File: config.mk
export PLATFORM = asap7
export DESIGN_NAME = fetch_stage_flat
export DESIGN_NICKNAME = d
export VERILOG_FILES = /design/src/rtl/fetch_stage_if.sv /design/src/rtl/fetch_stage.sv /design/src/flat_wrapper.sv
export SDC_FILE = /design/constraint.sdc
export NUM_CORES = 1
export LEC_CHECK = 0
export ABC_CLOCK_PERIOD_IN_PS = 550
export BUFFER_PORTS_ARGS = -buffer_cell BUFx2_ASAP7_75t_R
export CORE_ASPECT_RATIO = 1.2
export CORE_UTILIZATION = 49
export CORNER = WC
export CTS_CLUSTER_DIAMETER = 8
export CTS_CLUSTER_SIZE = 30
export DETAILED_ROUTE_END_ITERATION = 10
export PLACE_DENSITY = 0.73
export SLEW_MARGIN = 40
export SYNTH_ARGS = -nofsm -noshare
export SYNTH_HDL_FRONTEND = slang
export SYNTH_SLANG_ARGS = --single-unit
File: constraint.sdc
# times in ps, capacitances in fF
create_clock -name CLK -period 550 [get_ports CLK]
set_input_delay 55 -clock CLK [delete_from_list [all_inputs] [get_ports CLK]]
set_output_delay 55 -clock CLK [all_outputs]
set_load 0.5 [all_outputs]
File: src/rtl/fetch_stage_if.sv
// Bus bundle for fetch_stage: instruction-memory read port, decode
// handshake and execute/decode control inputs (redirect, halt).
interface fetch_stage_if;
    logic        imem_ren;
    logic [31:0] imem_addr;
    logic        imem_ready;
    logic [31:0] imem_rdata;

    logic        fetch_valid;
    logic        fetch_ready;
    logic [31:0] instr;
    logic [31:0] pc;
    logic [31:0] pc_plus4;

    logic        redirect;
    logic [31:0] redirect_pc;
    logic        halt;

    modport master (
        output imem_ren, imem_addr, fetch_valid, instr, pc, pc_plus4,
        input  imem_ready, imem_rdata, fetch_ready, redirect, redirect_pc, halt
    );

    modport slave (
        input  imem_ren, imem_addr, fetch_valid, instr, pc, pc_plus4,
        output imem_ready, imem_rdata, fetch_ready, redirect, redirect_pc, halt
    );
endinterface

File: src/rtl/fetch_stage.sv
// Instruction fetch stage: owns the PC, one outstanding imem read, 2-entry
// {pc, instr} queue to decode. Define FETCH_PERF_EN for perf counters.
module fetch_stage #(
    parameter logic [31:0] RESET_PC = 32'h0000_0000
) (
    input  logic          CLK,
    input  logic          RST,
    fetch_stage_if.master bus
`ifdef FETCH_PERF_EN
    ,
    output logic [31:0]   perf_fetched,
    output logic [31:0]   perf_stall
`endif
);

    typedef enum logic [1:0] {
        ST_RUN,
        ST_DRAIN,
        ST_HALTED
    } state_t;

    state_t      state_reg, state_next;
    logic [31:0] fetch_pc_reg, fetch_pc_next;
    logic [31:0] drain_addr_reg, drain_addr_next;
    logic [1:0]  count_reg, count_next;

    // Shift queue: entry 0 is always the head, so the decode outputs are
    // straight register reads.
    logic [31:0] q_pc_reg    [2];
    logic [31:0] q_pc_next   [2];
    logic [31:0] q_instr_reg [2];
    logic [31:0] q_instr_next[2];

    logic ren_int;
    logic pending;
    logic pop;
    logic push;
    logic take_redirect;
    logic take_halt;

    always_comb begin
        ren_int = 1'b0;
        case (state_reg)
            ST_RUN:   ren_int = (count_reg < 2'd2);
            ST_DRAIN: ren_int = 1'b1;
            default:  ren_int = 1'b0;
        endcase
    end

    assign bus.imem_ren    = ren_int & ~RST;
    assign bus.imem_addr   = (state_reg == ST_DRAIN) ? drain_addr_reg : fetch_pc_reg;
    assign bus.fetch_valid = (count_reg != 2'd0);
    assign bus.instr       = q_instr_reg[0];
    assign bus.pc          = q_pc_reg[0];
    assign bus.pc_plus4    = q_pc_reg[0] + 32'd4;

    assign pop           = bus.fetch_valid & bus.fetch_ready;
    assign pending       = ren_int & ~bus.imem_ready;
    assign take_redirect = bus.redirect & (state_reg != ST_HALTED);
    // A same-cycle redirect comes from an older instruction and wins over halt.
    assign take_halt     = bus.halt & pop & (state_reg == ST_RUN) & ~bus.redirect;
    assign push          = (state_reg == ST_RUN) & ren_int & bus.imem_ready
                           & ~bus.redirect & ~take_halt;

    always_comb begin
        state_next      = state_reg;
        fetch_pc_next   = fetch_pc_reg;
        drain_addr_next = drain_addr_reg;
        count_next      = count_reg;
        q_pc_next       = q_pc_reg;
        q_instr_next    = q_instr_reg;

        if (take_redirect) begin
            count_next    = 2'd0;
            fetch_pc_next = {bus.redirect_pc[31:2], 2'b00};
            if (pending) begin
                // The in-flight read cannot be withdrawn; wait it out and drop it.
                state_next      = ST_DRAIN;
                drain_addr_next = bus.imem_addr;
            end else begin
                state_next = ST_RUN;
            end
        end else if (state_reg == ST_DRAIN) begin
            if (bus.imem_ready) begin
                state_next = ST_RUN;
            end
        end else if (take_halt) begin
            count_next = 2'd0;
            state_next = ST_HALTED;
        end else if (state_reg == ST_RUN) begin
            if (push) begin
                fetch_pc_next = fetch_pc_reg + 32'd4;
            end
            case ({push, pop})
                2'b11: begin
                    // Push implies count < 2 and pop implies count > 0: count is 1.
                    q_pc_next[0]    = fetch_pc_reg;
                    q_instr_next[0] = bus.imem_rdata;
                end
                2'b01: begin
                    q_pc_next[0]    = q_pc_reg[1];
                    q_instr_next[0] = q_instr_reg[1];
                    count_next      = count_reg - 2'd1;
                end
                2'b10: begin
                    if (count_reg == 2'd0) begin
                        q_pc_next[0]    = fetch_pc_reg;
                        q_instr_next[0] = bus.imem_rdata;
                    end else begin
                        q_pc_next[1]    = fetch_pc_reg;
                        q_instr_next[1] = bus.imem_rdata;
                    end
                    count_next = count_reg + 2'd1;
                end
                default: ;
            endcase
        end
    end

    always_ff @(posedge CLK) begin
        if (RST) begin
            state_reg      <= ST_RUN;
            fetch_pc_reg   <= RESET_PC;
            drain_addr_reg <= RESET_PC;
            count_reg      <= 2'd0;
        end else begin
            state_reg      <= state_next;
            fetch_pc_reg   <= fetch_pc_next;
            drain_addr_reg <= drain_addr_next;
            count_reg      <= count_next;
        end
    end

    generate
        for (genvar gi = 0; gi < 2; gi++) begin : g_entry
            always_ff @(posedge CLK) begin
                if (RST) begin
                    q_pc_reg[gi]    <= '0;
                    q_instr_reg[gi] <= '0;
                end else begin
                    q_pc_reg[gi]    <= q_pc_next[gi];
                    q_instr_reg[gi] <= q_instr_next[gi];
                end
            end
        end
    endgenerate

`ifdef FETCH_PERF_EN
    logic [31:0] perf_fetched_reg;
    logic [31:0] perf_stall_reg;

    always_ff @(posedge CLK) begin
        if (RST) begin
            perf_fetched_reg <= '0;
            perf_stall_reg   <= '0;
        end else begin
            if (pop) begin
                perf_fetched_reg <= perf_fetched_reg + 32'd1;
            end
            if (bus.fetch_valid && !bus.fetch_ready) begin
                perf_stall_reg <= perf_stall_reg + 32'd1;
            end
        end
    end

    assign perf_fetched = perf_fetched_reg;
    assign perf_stall   = perf_stall_reg;
`endif

endmodule
File: src/flat_wrapper.sv
// flat-port wrapper written by rule: the top's interface ports become plain ports
module fetch_stage_flat 
#(
    parameter logic [31:0] RESET_PC = 32'h0000_0000
)
  (CLK, RST, bus_imem_ren, bus_imem_addr, bus_fetch_valid, bus_instr, bus_pc, bus_pc_plus4, bus_imem_ready, bus_imem_rdata, bus_fetch_ready, bus_redirect, bus_redirect_pc, bus_halt);
  fetch_stage_if bus_i ();
  input  logic CLK;
  input  logic RST;
  output wire logic [$bits(bus_i.imem_ren)-1:0] bus_imem_ren;
  output wire logic [$bits(bus_i.imem_addr)-1:0] bus_imem_addr;
  output wire logic [$bits(bus_i.fetch_valid)-1:0] bus_fetch_valid;
  output wire logic [$bits(bus_i.instr)-1:0] bus_instr;
  output wire logic [$bits(bus_i.pc)-1:0] bus_pc;
  output wire logic [$bits(bus_i.pc_plus4)-1:0] bus_pc_plus4;
  input wire logic [$bits(bus_i.imem_ready)-1:0] bus_imem_ready;
  input wire logic [$bits(bus_i.imem_rdata)-1:0] bus_imem_rdata;
  input wire logic [$bits(bus_i.fetch_ready)-1:0] bus_fetch_ready;
  input wire logic [$bits(bus_i.redirect)-1:0] bus_redirect;
  input wire logic [$bits(bus_i.redirect_pc)-1:0] bus_redirect_pc;
  input wire logic [$bits(bus_i.halt)-1:0] bus_halt;
  assign bus_imem_ren = bus_i.imem_ren;
  assign bus_imem_addr = bus_i.imem_addr;
  assign bus_fetch_valid = bus_i.fetch_valid;
  assign bus_instr = bus_i.instr;
  assign bus_pc = bus_i.pc;
  assign bus_pc_plus4 = bus_i.pc_plus4;
  assign bus_i.imem_ready = bus_imem_ready;
  assign bus_i.imem_rdata = bus_imem_rdata;
  assign bus_i.fetch_ready = bus_fetch_ready;
  assign bus_i.redirect = bus_redirect;
  assign bus_i.redirect_pc = bus_redirect_pc;
  assign bus_i.halt = bus_halt;
  fetch_stage #(.RESET_PC(RESET_PC)) u_core (.CLK(CLK), .RST(RST), .bus(bus_i));
endmodule
==> results.json, run 1 <==
{
  "ys_warn_count": 1,
  "post-route-period-util": 1.23,
  "io_buffers": 193,
  "postRouteAntennaNets": 0,
  "cts_max_level": 4,
  "fin_ws_ps": -128,
  "maxSlewViolCount": 0,
  "worst_ep_arrival_time_ps": 623,
  "syn_inst": 1244,
  "drive_gt1_frac": 0.433,
  "grt_pass1_wl_mm": 4.87,
  "gp_congestion": 0.569,
  "holdPathStages": 3,
  "worstSetupEndpointType": "output port",
  "die_h_um": 21.3,
  "rows": 71,
  "yosys_most_used_dff": "DFFHQNx1",
  "dp_hpwl_mm": 2.27,
  "antenna_cells": 0,
  "syn-cell-area_um2": 152,
  "dp_slack_ps": -0.819,
  "crit_type": "reg -> out",
  "grt_overflow": 0,
  "final_cell_mix": "BUFx2 (307), DFFHQNx1 (189), INVx1 (106), NAND2x1 (104), OA211x2 (101)",
  "finalHoldViolations": 0,
  "io_pins": 200,
  "fin_setup_tns_ps": -1806,
  "maxCapViolCount": 0,
  "vdd_ir_drop_max_uv": 2130,
  "drt_iter0_drc": 263,
  "synth_seq_cells": 190,
  "rsz0062_at_grt": "true",
  "route.detailed.drc": 0,
  "critPathLaunchType": "flop",
  "finalSetupViolCount": 24,
  "start_util": 0.495,
  "final_nets": 1429,
  "first_pass_iters": 4,
  "synth_cell_types": 34,
  "die-area_um2": 384,
  "cts_buffer_depth": 2,
  "clkTransAtPathRegs_ps": 27,
  "layout_commonest_cell": "BUFx2",
  "cts_tree": "done",
  "synth-async-reset-ratio": 0,
  "failed_checks": "negative setup slack",
  "grt_max_degree": 65,
  "wirelength_mm": 3.12,
  "syn_area_per_cell_um2": 0.122,
  "grt_pass1_vias": 9740,
  "fillCellCount": 1557,
  "worst_hold_path_type": "in -> reg",
  "rr_worst_depth": 7,
  "num_vias": 10800,
  "track_usage": 0.0955,
  "status": "finished with violations",
  "numCtsBuffers": 17,
  "critPathMaxFanout": 3,
  "clock_latency_ps": 126,
  "place_inst": 1410,
  "wl_per_cell_um": 2.06,
  "syn_to_final_growth_pct": 12.3,
  "yosysSeqAreaShare": 0.365,
  "worst_slew_pin_slew_ps": 168,
  "coreArea_um2": 306,
  "fin_crit_ps": 678,
  "cts_sinks": 190,
  "skew_ps": 8.94,
  "fmax_mhz": 1470,
  "vias_per_cell": 7.12,
  "crit_required_ps": 495,
  "p_per_area_nw_per_um2": 4420,
  "fin_cells": 1514,
  "slew_headroom": 0.475,
  "cellLeakagePower_uw": 2.34,
  "die_w_um": 18.1,
  "cts_root_buf": "BUFx4"
}
-- power breakdown --
group	switching (uW)	internal, uW
clock network	117	174
logic	53.6	58.6
registers	9.18	338
-- synth_stat cells, drive strengths merged, types with 6 or more instances --
cell,n,area share
AND3,42,0.024
DFFHQN,190,0.37
AND4,6,0.0040
OR5,8,0.0062
NAND2,104,0.060
AOI21,39,0.030
INV,107,0.031
OAI21,10,0.0077
OAI22,65,0.063
OA211,101,0.078
AO21,87,0.050
BUF,248,0.12
AO32,6,0.0046
XNOR2,28,0.030
OA21,19,0.013
NOR2,50,0.029
AND2,57,0.033
OR3,34,0.020
OR2,10,0.0062
OR4,18,0.012
-- path summary, 6_finish.rpt --
| check | startpoint | slack, ps | to |
|---|---|---|---|
| max | u_core.bus.pc[4] | -128 | bus_pc_plus4[31] |
| max reg2reg | u_core.state_reg[1] | 39 | u_core.q_instr_reg[19] |
| min | bus_redirect_pc[31] | 7 | u_core.fetch_pc_reg[31] |
| min reg2reg | u_core.bus.instr[8] | 77 | u_core.bus.instr[8] |
-- final cells by class --
type                       count  area, um2  share of cell area
clock buffer                  29       5.86              0.0344
clock inverter                 3      0.277             0.00163
inverter                     107       4.71              0.0277
multi-input combinational    698       73.3               0.431
sequential                   190       55.4               0.326
tap                          142       4.14              0.0243
tie                            4      0.175             0.00103
timing repair buffer         341       26.3               0.155
-- cells by family (layout without fill, tap and decap cells) --
group / count (synthesis) / count (layout) / share of synthesized area
compound gates: 334 / 334 / 0.252
xor+xnor: 29 / 29 / 0.0309
buf+inv: 355 / 480 / 0.151
flops: 190 / 190 / 0.365
other cells: 1 / 4 / 0.000288
simple gates: 335 / 335 / 0.200
-- layer usage --
layer  global-route usage  vias up  routed length [um]
M7                      0        -                   0
M6                      0        0                   0
M5                 0.0254        0                 105
M4                 0.0292      115                 306
M3                  0.181      592                1480
M2                  0.232     5783                1240
M1                      -     4290                   -
-- repair_timing --
item | in CTS | in global routing
hold buffers | 58 | 8
hold endpoints to repair | 86 | 8
resized for setup | 12 | 10
setup endpoints to repair | 43 | 48
pin swaps | 9 | 3
setup buffers | 3 | 2
-- worst max-delay path, stage by stage (launching register included) --
cell      delay [ps]
DFFHQNx1          82
OR5x2             89
OR4x1             69
OR3x1             65
OR4x2             74
OR3x1             54
XNOR2x1           35
BUFx3             28
-- per-stage QoR --
stage               total power [uW]  hold slack, ps  utilization  instance area (um2)
CTS                              754            1.91        0.552                  169
detailed placement               466            77.0        0.517                  158
global route                     771           0.169        0.556                  170
global placement                 465            76.1        0.517                  158
floorplan                        443            68.2            -                  152
finish                           752            7.13        0.556                  170
Note: power is estimated with default switching activity, not from simulation.
==> inputs of run 2 (changes only) <==
Settings changed: ABC_AREA set to 1, PLACE_DENSITY 0.73 to 0.72.
==> run 2 against run 1 <==
Effect of this change: the run still ends with negative setup slack unresolved; largest power group unchanged; setup slack improved by 110 ps; first-iteration DRC count is 30% lower; non-clock buffer count grew 30; hold slack improved by 1.3 ps.
==> results.json, run 2 <==
{
  "status": "finished with violations",
  "failed_checks": "negative setup slack",
  "grt_pass1_vias": 11200,
  "finalSetupViolCount": 15,
  "postRouteAntennaNets": 0,
  "syn-cell-area_um2": 169,
  "p_per_area_nw_per_um2": 4310,
  "drive_gt1_frac": 0.424,
  "die-area_um2": 424,
  "syn_to_final_growth_pct": 13.9,
  "cellLeakagePower_uw": 2.48,
  "worst_hold_path_type": "in -> reg",
  "num_vias": 11900,
  "p_seq_frac": 0.435,
  "io_pins": 200,
  "dp_hpwl_mm": 2.56,
  "clkTransAtPathRegs_ps": 27,
  "io_buffers": 193,
  "yosys-top-cells-area": "DFFHQNx1 (33%), NAND2x1 (12%), BUFx2 (9.9%), AOI21x1 (6.4%), OA211x2 (6.4%)",
  "grt_pass1_wl_mm": 5.44,
  "synth_seq_cells": 190,
  "layout_commonest_cell": "BUFx2",
  "antenna_cells": 0,
  "wirelength_mm": 3.43,
  "drt_iter0_drc": 185,
  "route.detailed.drc": 0,
  "worst_slew_pin_slew_ps": 180,
  "coreArea_um2": 342,
  "synthTopCellsByCount": "NAND2x1 (234), BUFx2 (230), DFFHQNx1 (190)",
  "ys_warn_count": 1,
  "finalHoldViolations": 0,
  "cts_max_level": 4,
  "fillCellCount": 1764,
  "final_nets": 1667,
  "fin_crit_ps": 569,
  "intPower_uw": 607,
  "first_pass_iters": 4,
  "yosys_most_used_dff": "DFFHQNx1",
  "dp_slack_ps": 32.7,
  "fin_ws_ps": -18.9,
  "skew_ps": 8.19,
  "rsz0062_at_grt": "true",
  "post-route-period-util": 1.03,
  "pwr-share-clk": 0.357,
  "critPathLaunchType": "flop",
  "crit_type": "reg -> out",
  "die_w_um": 19.0,
  "synth_cell_types": 28,
  "worstSetupEndpointType": "output port",
  "final_cell_mix": "BUFx2 (320), NAND2x1 (230), DFFHQNx1 (190), INVx1 (112), NOR2x1 (112)",
  "cts_sinks": 190,
  "wl_per_cell_um": 1.95,
  "gp_congestion": 0.553,
  "synth_top_area_frac": 0.327,
  "cts_root_buf": "BUFx4",
  "slew_headroom": 0.436,
  "yosys.cell_count.top_type": "NAND2x1",
  "holdWs_ps": 8.42,
  "cts_buffer_depth": 2,
  "synth-async-reset-ratio": 0,
  "yosysSeqAreaShare": 0.327,
  "die_h_um": 22.4,
  "maxSlewViolCount": 0,
  "syn_inst": 1448,
  "critPathMaxFanout": 4,
  "swShare": 0.268,
  "p_comb_frac": 0.208,
  "synth.largest_area_cell": "DFFHQNx1",
  "maxCapViolCount": 0,
  "start_util": 0.495,
  "grt_overflow": 0,
  "numCtsBuffers": 17,
  "cts_tree": "done",
  "rows": 75,
  "worst_ep_arrival_time_ps": 514,
  "grt_max_degree": 65,
  "vias_per_cell": 6.77,
  "fmax_mhz": 1760,
  "switchingPower_uw": 223,
  "track_usage": 0.0976,
  "crit_required_ps": 495,
  "syn_area_per_cell_um2": 0.117,
  "vdd_ir_drop_max_uv": 1830,
  "utilization": 0.563,
  "clock_latency_ps": 130
}
==> run 2: cell type report <==
type                            count  area [um2]  share of cell area
Multi-Input combinational cell    891        91.4               0.474
Sequential cell                   190        55.4               0.287
Timing Repair Buffer              371        29.5               0.153
Clock buffer                       26        5.64              0.0293
Inverter                          121        5.48              0.0284
Tap cell                          150        4.37              0.0227
Clock inverter                      6       0.802             0.00416
Tie cell                            4       0.175            0.000907
Timing Repair inverter              1      0.0437            0.000227
==> run 2: kinds of logic after synthesis <==
group | Yosys count | share of synthesized area
other | 1 | 0.000258
flip-flops | 190 | 0.327
XOR/XNOR | 28 | 0.0265
AND/OR/NAND/NOR | 446 | 0.238
buffers and inverters | 366 | 0.138
AO/OA/AOI/OAI | 417 | 0.270
==> run 2: worst max-delay path, stage by stage, from the launching register on <==
cell      delay, ps
DFFHQNx1         87
NOR2x1           30
AND2x4           35
NAND2x2          22
NOR2x2           35
BUFx6f           37
NAND3x2          27
NOR2x1           30
XOR2x2           52
BUFx3            24
==> run 2: path summary, 6_finish.rpt <==
path / startpoint / to / slack, ps / depth (start not counted)
worst max register to register: u_core.state_reg[0] / u_core.bus.instr[9] / 38 / 8
worst min-delay path: RST / u_core.drain_addr_reg[1] / 8 / 4
worst max-delay path: u_core.bus.pc[2] / bus_pc_plus4[29] / -19 / 9
worst min register to register: u_core.drain_addr_reg[0] / u_core.drain_addr_reg[0] / 91 / 2
==> run 2: metal layers <==
layer,vias to the layer above,GRT usage,routed length (um)
M2,6422,0.229,1430
M7,-,0,0
M5,0,0.0242,93
M3,523,0.195,1660
M1,4854,-,-
M4,110,0.0266,240
M6,0,0,0
==> run 2: power groups by stage <==
stage | Sequential, uW | Combinational, uW | Clock (uW)
after CTS | 362 | 170 | 299
after detailed placement | 374 | 160 | 0
after global routing | 363 | 183 | 310
after global placement | 374 | 158 | 0
after floorplan | 373 | 131 | 0
final | 362 | 173 | 297
==> run 2: through the flow <==
| step | TNS (ps) | cell area (um2) | total power (uW) | instances |
|---|---|---|---|---|
| after detailed placement | 0 | 175 | 533 | 1602 |
| after global placement | 0 | 175 | 532 | 1602 |
| after global routing | -635 | 193 | 855 | 1760 |
| final | -162 | 193 | 832 | 1760 |
| after floorplan | 0 | 169 | 504 | 1451 |
| after CTS | -136 | 190 | 832 | 1732 |
==> run 2: what timing repair did <==
action | in CTS | in global routing
setup buffers | 13 | 19
hold buffers | 85 | 7
gates cloned | 0 | 1
endpoints found under the setup margin | 49 | 47
gates resized for setup | 29 | 18
hold endpoints to repair | 87 | 14
pin swaps | 17 | 11
==> inputs of run 3 (changes only) <==
Settings changed: ABC_CLOCK_PERIOD_IN_PS 550 to 610, PLACE_DENSITY 0.72 to 0.7.
Clock period 550 ps to 610 ps, I/O delays scaled along.
==> run 3 against run 2 <==
Effect of this change: the run now ends clean; global-route usage down 0.17 points; cell area down 2.9%; final cell count down 3.0%; setup slack better by 43 ps; count of clock-buffer cells in the layout down 4; die area unchanged; clock skew up 1.9 ps; register-to-register slack better by 52 ps; combinational power down 14%; sequential power down 9.7%; flip-flop and latch count unchanged.
==> results.json, run 3 (synthesis gave the netlist of run 2 again) <==
{
  "vias_per_cell": 6.84,
  "die_h_um": 22.4,
  "p_per_area_nw_per_um2": 3760,
  "numCtsBuffers": 17,
  "fin_crit_ps": 586,
  "first_pass_iters": 4,
  "critPathLaunchType": "flop",
  "holdWs_ps": 10.4,
  "maxSlewViolCount": 0,
  "post-route-period-util": 0.961,
  "antenna_cells": 0,
  "wl_per_cell_um": 2.00,
  "cts_buffer_depth": 2,
  "cts_tree": "done",
  "num_vias": 11700,
  "crit_type": "reg -> out",
  "wirelength_mm": 3.42,
  "worstSetupEndpointType": "output port",
  "layout_commonest_cell": "BUFx2",
  "cts_root_buf": "BUFx4",
  "dp_hpwl_mm": 2.52,
  "clkTransAtPathRegs_ps": 27,
  "die_w_um": 19.0,
  "final_cell_mix": "BUFx2 (291), NAND2x1 (230), DFFHQNx1 (190), INVx1 (117), NOR2x1 (113)",
  "skew_ps": 10.1,
  "worst_hold_path_type": "in -> reg",
  "fin_setup_tns_ps": 0,
  "finalHoldViolations": 0,
  "vdd_ir_drop_max_uv": 1550,
  "cellLeakagePower_uw": 2.33,
  "postRouteAntennaNets": 0,
  "slew_headroom": 0.427,
  "cts_max_level": 4,
  "fillCellCount": 1818,
  "clock_latency_ps": 131,
  "start_util": 0.495,
  "rr_worst_depth": 9,
  "coreArea_um2": 342,
  "holdPathStages": 3,
  "grt_pass1_wl_mm": 5.30,
  "worst_slew_pin_slew_ps": 183,
  "crit_required_ps": 549,
  "die-area_um2": 424,
  "cts_sinks": 190,
  "rows": 75,
  "syn_to_final_growth_pct": 10.6,
  "route.detailed.drc": 0,
  "critPathMaxFanout": 4,
  "status": "complete, no violations",
  "grt_pass1_vias": 10700,
  "grt_max_degree": 55,
  "grt_overflow": 0,
  "drive_gt1_frac": 0.401,
  "final_nets": 1616,
  "drt_iter0_drc": 260,
  "fmax_mhz": 1710,
  "track_usage": 0.0959,
  "worst_ep_arrival_time_ps": 525,
  "maxCapViolCount": 0,
  "gp_congestion": 0.547,
  "finalSetupViolCount": 0,
  "io_buffers": 193,
  "io_pins": 200
}
run 3: path summary, 6_finish.rpt:
kind | slack [ps] | endpoint | from
setup reg to reg | 91 | u_core.fetch_pc_reg[5] | u_core.state_reg[0]
hold / removal | 10 | u_core.q_instr_reg[1] | bus_imem_rdata[1]
setup / recovery | 24 | bus_pc_plus4[29] | u_core.bus.pc[2]
hold reg to reg | 89 | u_core.drain_addr_reg[0] | u_core.drain_addr_reg[0]
run 3: power breakdown:
group	total (uW)	switching (uW)	leakage (uW)	internal, uW
Combinational	149	76.8	1.73	71.0
Clock	228	110	0.0999	118
Sequential	327	11.8	0.501	314
Total	704	199	2.33	503
run 3: layout make-up:
cell class,instances,area [um2],share of cell area
Sequential cell,190,55.4,0.296
Clock buffer,22,4.21,0.0225
Clock inverter,9,1.47,0.00787
Inverter,121,5.42,0.0290
Timing Repair Buffer,320,24.9,0.133
Tie cell,4,0.175,0.000935
Timing Repair inverter,1,0.0583,0.000312
Tap cell,150,4.37,0.0234
Multi-Input combinational cell,891,91.2,0.487
run 3: worst max-delay path: stages (launching register included):
cell      delay [ps]
DFFHQNx1          87
NOR2x1            30
AND2x4            36
NAND2x2           23
NOR2x2            30
BUFx2             47
NAND3x2           37
NOR2x2            27
XOR2x2            50
BUFx2             25
run 3: what timing repair did:
item	4_1_cts	5_1_grt
setup buffers	6	4
setup endpoints to repair	26	28
hold endpoints to repair	86	26
pin swaps	5	5
gates cloned	0	1
hold buffers	56	23
resized for setup	5	10
run 3: per-stage QoR:
stage	std cells	power, uW	area, um2	worst slack [ps]	util
6_report	1708	704	187	24.1	0.547
5_1_grt	1708	726	187	-0.766	0.547
4_1_cts	1678	706	184	3.11	0.538
3_5_place_dp	1585	479	174	89.1	0.507
3_3_place_gp	1585	478	174	96.8	0.507
2_1_floorplan	1451	454	169	139	-
run 3: metal layers:
layer,part of all wire,GRT usage,wire length [um],up-vias
M2,0.42,0.228,1440,6273
M7,0,0,0,-
M1,-,-,-,4751
M3,0.48,0.187,1650,541
M4,0.067,0.0263,229,115
M6,0,0,0,0
M5,0.028,0.0268,96,0
